===== src/rtl/alu_station.sv =====
// ALU reservation station: holds DEPTH ops, wakes operands from the CDB, issues oldest-index ready op.
// Latency: 1 cycle from allocation (operands present) or CDB wakeup to registered res_en.
// Backpressure: busy when all entries valid; en_in while busy is dropped; rdy low freezes everything.
// Optional: define ALU_STATION_FLUSH_EN to add a 'flush' input that discards all pending entries.
module alu_station #(
  parameter int DEPTH  = 4,
  parameter int TAG_W  = 4,
  parameter int WORD_W = 32
) (
  input  logic              clk,
  input  logic              rst,
  input  logic              rdy,
`ifdef ALU_STATION_FLUSH_EN
  input  logic              flush,
`endif
  input  logic              en_in,
  input  logic [3:0]        op_in,
  input  logic [TAG_W-1:0]  tagx_in,
  input  logic [TAG_W-1:0]  tagy_in,
  input  logic [TAG_W-1:0]  tagw_in,
  input  logic [WORD_W-1:0] datax_in,
  input  logic [WORD_W-1:0] datay_in,
  input  logic [4:0]        addrw_in,
  input  logic              cdb_en,
  input  logic [TAG_W-1:0]  cdb_tag,
  input  logic [WORD_W-1:0] cdb_data,
  output logic              busy,
  output logic              res_en,
  output logic [TAG_W-1:0]  res_tag,
  output logic [WORD_W-1:0] res_data,
  output logic [4:0]        res_addr
);

  localparam int IDX_W = $clog2(DEPTH);

  typedef enum logic [3:0] {
    OP_ADD = 4'd0, OP_SUB = 4'd1, OP_SLL = 4'd2, OP_SLT = 4'd3,
    OP_SLTU = 4'd4, OP_XOR = 4'd5, OP_SRL = 4'd6, OP_SRA = 4'd7,
    OP_OR = 4'd8, OP_AND = 4'd9, OP_PASSY = 4'd10
  } sinst_t;

  logic [DEPTH-1:0]  valid_q, valid_d;
  logic [3:0]        op_q    [DEPTH];
  logic [3:0]        op_d    [DEPTH];
  logic [TAG_W-1:0]  tagx_q  [DEPTH];
  logic [TAG_W-1:0]  tagx_d  [DEPTH];
  logic [TAG_W-1:0]  tagy_q  [DEPTH];
  logic [TAG_W-1:0]  tagy_d  [DEPTH];
  logic [TAG_W-1:0]  tagw_q  [DEPTH];
  logic [TAG_W-1:0]  tagw_d  [DEPTH];
  logic [WORD_W-1:0] datax_q [DEPTH];
  logic [WORD_W-1:0] datax_d [DEPTH];
  logic [WORD_W-1:0] datay_q [DEPTH];
  logic [WORD_W-1:0] datay_d [DEPTH];
  logic [4:0]        addrw_q [DEPTH];
  logic [4:0]        addrw_d [DEPTH];

  logic              res_en_q, res_en_d;
  logic [TAG_W-1:0]  res_tag_q, res_tag_d;
  logic [WORD_W-1:0] res_data_q, res_data_d;
  logic [4:0]        res_addr_q, res_addr_d;

  logic              issue_vld;
  logic [IDX_W-1:0]  sel_idx;
  logic [IDX_W-1:0]  free_idx;
  logic              alloc_vld;
  logic              flush_act;
  logic              cdb_live;

`ifdef ALU_STATION_FLUSH_EN
  assign flush_act = rdy && flush;
`else
  assign flush_act = 1'b0;
`endif

  assign busy      = &valid_q;
  assign alloc_vld = rdy && en_in && !busy;
  assign cdb_live  = cdb_en && (cdb_tag != '0);

  assign res_en   = res_en_q;
  assign res_tag  = res_tag_q;
  assign res_data = res_data_q;
  assign res_addr = res_addr_q;

  // Single-cycle ALU; shift amounts use the low five bits of y.
  function automatic logic [WORD_W-1:0] alu(input logic [3:0] op,
                                            input logic [WORD_W-1:0] x,
                                            input logic [WORD_W-1:0] y);
    case (op)
      OP_ADD:   alu = x + y;
      OP_SUB:   alu = x - y;
      OP_SLL:   alu = x << y[4:0];
      OP_SLT:   alu = WORD_W'($signed(x) < $signed(y));
      OP_SLTU:  alu = WORD_W'(x < y);
      OP_XOR:   alu = x ^ y;
      OP_SRL:   alu = x >> y[4:0];
      OP_SRA:   alu = WORD_W'($signed(x) >>> y[4:0]);
      OP_OR:    alu = x | y;
      OP_AND:   alu = x & y;
      OP_PASSY: alu = y;
      default:  alu = '0;
    endcase
  endfunction

  // Pick the lowest-index ready entry to issue and the lowest-index free slot to fill.
  always_comb begin
    issue_vld = 1'b0;
    sel_idx   = '0;
    free_idx  = '0;
    for (int i = DEPTH - 1; i >= 0; i--) begin
      if (valid_q[i] && (tagx_q[i] == '0) && (tagy_q[i] == '0)) begin
        issue_vld = 1'b1;
        sel_idx   = IDX_W'(i);
      end
      if (!valid_q[i]) begin
        free_idx = IDX_W'(i);
      end
    end
  end

  // Next state: wakeup, issue, allocation with CDB capture, then flush override.
  always_comb begin
    valid_d    = valid_q;
    op_d       = op_q;
    tagx_d     = tagx_q;
    tagy_d     = tagy_q;
    tagw_d     = tagw_q;
    datax_d    = datax_q;
    datay_d    = datay_q;
    addrw_d    = addrw_q;
    res_en_d   = 1'b0;
    res_tag_d  = res_tag_q;
    res_data_d = res_data_q;
    res_addr_d = res_addr_q;
    if (rdy) begin
      for (int i = 0; i < DEPTH; i++) begin
        if (valid_q[i] && cdb_live) begin
          if (tagx_q[i] == cdb_tag) begin
            tagx_d[i]  = '0;
            datax_d[i] = cdb_data;
          end
          if (tagy_q[i] == cdb_tag) begin
            tagy_d[i]  = '0;
            datay_d[i] = cdb_data;
          end
        end
      end
      if (issue_vld) begin
        valid_d[sel_idx] = 1'b0;
        res_en_d   = 1'b1;
        res_tag_d  = tagw_q[sel_idx];
        res_data_d = alu(op_q[sel_idx], datax_q[sel_idx], datay_q[sel_idx]);
        res_addr_d = addrw_q[sel_idx];
      end
      // The free slot is invalid in registered state, so it never collides with the issued one.
      if (alloc_vld) begin
        valid_d[free_idx] = 1'b1;
        op_d[free_idx]    = op_in;
        tagw_d[free_idx]  = tagw_in;
        addrw_d[free_idx] = addrw_in;
        tagx_d[free_idx]  = tagx_in;
        datax_d[free_idx] = datax_in;
        tagy_d[free_idx]  = tagy_in;
        datay_d[free_idx] = datay_in;
        if (cdb_live && (tagx_in == cdb_tag)) begin
          tagx_d[free_idx]  = '0;
          datax_d[free_idx] = cdb_data;
        end
        if (cdb_live && (tagy_in == cdb_tag)) begin
          tagy_d[free_idx]  = '0;
          datay_d[free_idx] = cdb_data;
        end
      end
      if (flush_act) begin
        valid_d    = '0;
        res_en_d   = 1'b0;
        res_tag_d  = res_tag_q;
        res_data_d = res_data_q;
        res_addr_d = res_addr_q;
      end
    end
  end

  // State registers; reset clears valid bits and the result port.
  always_ff @(posedge clk) begin
    if (rst) begin
      valid_q    <= '0;
      res_en_q   <= 1'b0;
      res_tag_q  <= '0;
      res_data_q <= '0;
      res_addr_q <= '0;
    end else begin
      valid_q    <= valid_d;
      res_en_q   <= res_en_d;
      res_tag_q  <= res_tag_d;
      res_data_q <= res_data_d;
      res_addr_q <= res_addr_d;
    end
    op_q    <= op_d;
    tagx_q  <= tagx_d;
    tagy_q  <= tagy_d;
    tagw_q  <= tagw_d;
    datax_q <= datax_d;
    datay_q <= datay_d;
    addrw_q <= addrw_d;
  end

endmodule


===== config.mk =====
export PLATFORM = asap7
export DESIGN_NAME = alu_station
export DESIGN_NICKNAME = d
export VERILOG_FILES = /design/src/rtl/alu_station.sv
export SDC_FILE = /design/constraint.sdc
export NUM_CORES = 2
export LEC_CHECK = 0
export ABC_AREA = 1
export BUFFER_PORTS_ARGS = -buffer_cell BUFx3_ASAP7_75t_R
export CORE_ASPECT_RATIO = 0.9
export CORE_UTILIZATION = 60
export CORNER = WC
export DETAILED_ROUTE_END_ITERATION = 7
export PLACE_DENSITY = 0.8
export SYNTH_ARGS = -nofsm -noshare
export SYNTH_HDL_FRONTEND = slang
export SYNTH_SLANG_ARGS = --single-unit

===== constraint.sdc =====
# times in ps, capacitances in fF
create_clock -name clk -period 1190 [get_ports clk]
set_input_delay 119 -clock clk [delete_from_list [all_inputs] [get_ports clk]]
set_output_delay 119 -clock clk [all_outputs]
set_load 1 [all_outputs]

==> impl_metrics.yaml <==
die:
  core_area_um2: 1010
  die_area_um2: 1150
  ioPinCount: 169
  die_h_um: 32.3
  start_util: 0.606
  die_w_um: 35.6
  rows: 111
clocking:
  cts_buffers: 25
  cts_setup_buffers: 0
  htreeDepth: 1
  path_clk_slew_ps: 24
  clk_latency_ps: 156
  cts_buffer_depth: 3
  clock_sinks: 386
  ctsResizeCount: 0
  cts_root_buf: "BUFx8"
  postCtsHoldBufs: 8
  cts_tree: "built"
power_and_ir_drop:
  cellLeakagePower_uw: 7.17
  ir_worst_vdd_mv: 1.50
  p_total_uw: 1540
  pwr_density_cell_nw_per_um2: 2490
yosys:
  yosys_warnings: 1
  yosysTopAreaCell: "DFFHQNx1"
  synth_most_common_cell: "AO21x1"
  synth_cells: 5552
  yosys-top-cells-count: "AO21x1 (867), NAND2x1 (635), INVx1 (505)"
  synth-compound-area-share: 0.442
  synth-seq-cells: 386
  synth_cell_types: 40
  syn_area_per_cell_um2: 0.110
  yosys-top-cells-area: "DFFHQNx1 (18%), AO21x1 (12%), AOI21x1 (9.6%), NAND2x1 (9.1%), OAI21x1 (7.2%)"
  synth_comb_area_leader: "compound AO/OA/AOI/OAI gates"
  synth_flop_cell: "DFFHQNx1"
  synth_fp_nets: 5680
  synthArstFlopShare: 0
  synth_xor_area_frac: 0.0268
  netlist_area_um2: 610
  yosys.area_share.simple: 0.248
  synthDominantCellAreaShare: 0.184
  seq_area_frac_synth: 0.184
  synthAdderAreaFrac: 0.000884
place:
  port_buffers: 168
  gp_congestion: 0.732
  dp_hpwl_mm: 13.6
layout:
  nNetsFinal: 5489
  syn_to_final_growth_pct: 1.25
  final.fill_count: 5425
  antenna_cells: 0
  drive_gt1_frac: 0.207
  fin_util: 0.614
hold_path:
  hp-class: "primary input to register"
global_route:
  grt_pass1_wl_mm: 27.1
  overflow: 0
  first_global_vias: 45100
  grt_max_degree: 89
  track_usage: 0.189
drt:
  wl_m4_mm: 3.71
  dr_wl_m3_mm: 8.77
  wl_m2_mm: 5.58
  route.vias.total: 52700
  totalWireLength_mm: 18.7
  drtPass1Iterations: 7
  drt-vias-per-instance: 9.32
  drc: 0
  ant_nets: 0
  drtIter0Drc: 1342
  wl_per_cell_um: 3.31
worst_setup_path:
  required_ps: 1312
  critPathKind: "register to register"
  start_kind: "register"
  crit_path_end_kind: "register"
  worstPathArrival_ps: 1207
  cp_max_fo: 54
timing:
  rsz0062_at_grt: "false"
  finalHoldViolations: 0
  finalClockSkew_ps: 20.1
  setup_violations: 0
  fin_crit_ps: 1086
  slew_violations: 0
  period_share: 0.912
  slew_headroom: 0.0341
  max_clock_freq_mhz: 921
  tightest_slew_ps: 309
  setup-tns-final_ps: 0
status:
  status: "finished clean"
run:
  drv_cap: 0
[where the power goes]
part	leakage, uW	internal (uW)	switching (uW)
clock network	0.215	127	129
logic	5.74	331	520
registers	1.22	385	39.1
total	7.17	843	688
[cell usage in the layout, fill, tap and decap left out, types with 35 or more instances in the layout]
cell        n
NOR2x1    471
BUFx3     182
AOI22x1    57
OA22x2    210
INVx1     493
NAND3x1   130
AO32x1     35
AOI21x1   502
OA21x2    113
BUFx2      56
AO21x1    866
XOR2x2     74
AO221x1    39
OA211x2   213
AND3x1    188
NAND2x1   635
DFFHQNx1  385
OAI21x1   377
AND2x2    109
[metal layers]
| metal | part of all wire | track usage | vias up |
|---|---|---|---|
| M5 | 0.034 | 0.0377 | 24 |
| M6 | 0.0013 | 0.0000537 | 6 |
| M4 | 0.20 | 0.0849 | 526 |
| M1 | - | - | 18800 |
| M7 | 0.00075 | 0.00131 | - |
| M3 | 0.47 | 0.375 | 5449 |
| M2 | 0.30 | 0.423 | 28000 |
[worst paths after layout]
check,start,endpoint,slack [ps],cells past startpoint
worst min-delay path,op_in[1],op_q[13],4,2
worst max-delay path,tagx_q[12],res_data[29],104,18
worst max register to register,tagx_q[12],res_data[29],104,18
worst min register to register,datax_q[55],datax_q[55],83,1
[area by class of cell]
class / count / area [um2] / area share
clock buffer: 30 / 8.53 / 0.0138
timing repair buffer: 275 / 24.7 / 0.0400
inverter: 515 / 23.1 / 0.0374
tap: 278 / 8.11 / 0.0131
clock inverter: 16 / 2.57 / 0.00415
multi-input combinational: 4158 / 438 / 0.709
sequential: 386 / 113 / 0.182
[state kept, by name, indices dropped and copies added (netlist names)]
| name | cells |
|---|---|
| res_en | 1 |
| tagx_q | 16 |
| res_data | 32 |
| res_addr | 5 |
| datay_q | 128 |
| tagy_q | 16 |
| datax_q | 128 |
| res_tag | 4 |
| addrw_q | 20 |
| valid_q | 4 |
| tagw_q | 16 |
| op_q | 16 |
[metrics by stage]
step | instance area [um2] | cells | hold slack (ps) | setup WS (ps)
after floorplan | 610 | 5552 | 78.5 | 293
after global placement | 606 | 5600 | 81.0 | 156
after detailed placement | 606 | 5600 | 82.1 | 142
after CTS | 618 | 5654 | 0.00931 | 132
after global routing | 618 | 5658 | 0.300 | 89.5
final | 618 | 5658 | 3.97 | 104
[critical path, cell delays in order (launching register included)]
cell,delay (ps)
DFFHQNx1,96
NAND2x1,37
NOR3x1,37
NAND2x2,48
BUFx6f,77
BUFx3,133
NAND3x1,33
AOI21x1,51
NOR2x1,86
XOR2x2,90
NAND2x1,49
NOR2x1,44
NAND2x1,45
NOR2x1,31
OAI21x1,28
NAND2x1,24
AOI21x1,21
AOI21x1,22
AOI21x1,19
[cell families after synthesis]
kind of cell | Yosys count
AOI/OAI and AO/OA | 2451
xor gates and xnor gates | 102
and+or+nand+nor | 1602
buffers and inverters | 1008
adders and majority gates | 3
DFF | 386
Power figures use the tool's default switching activity.
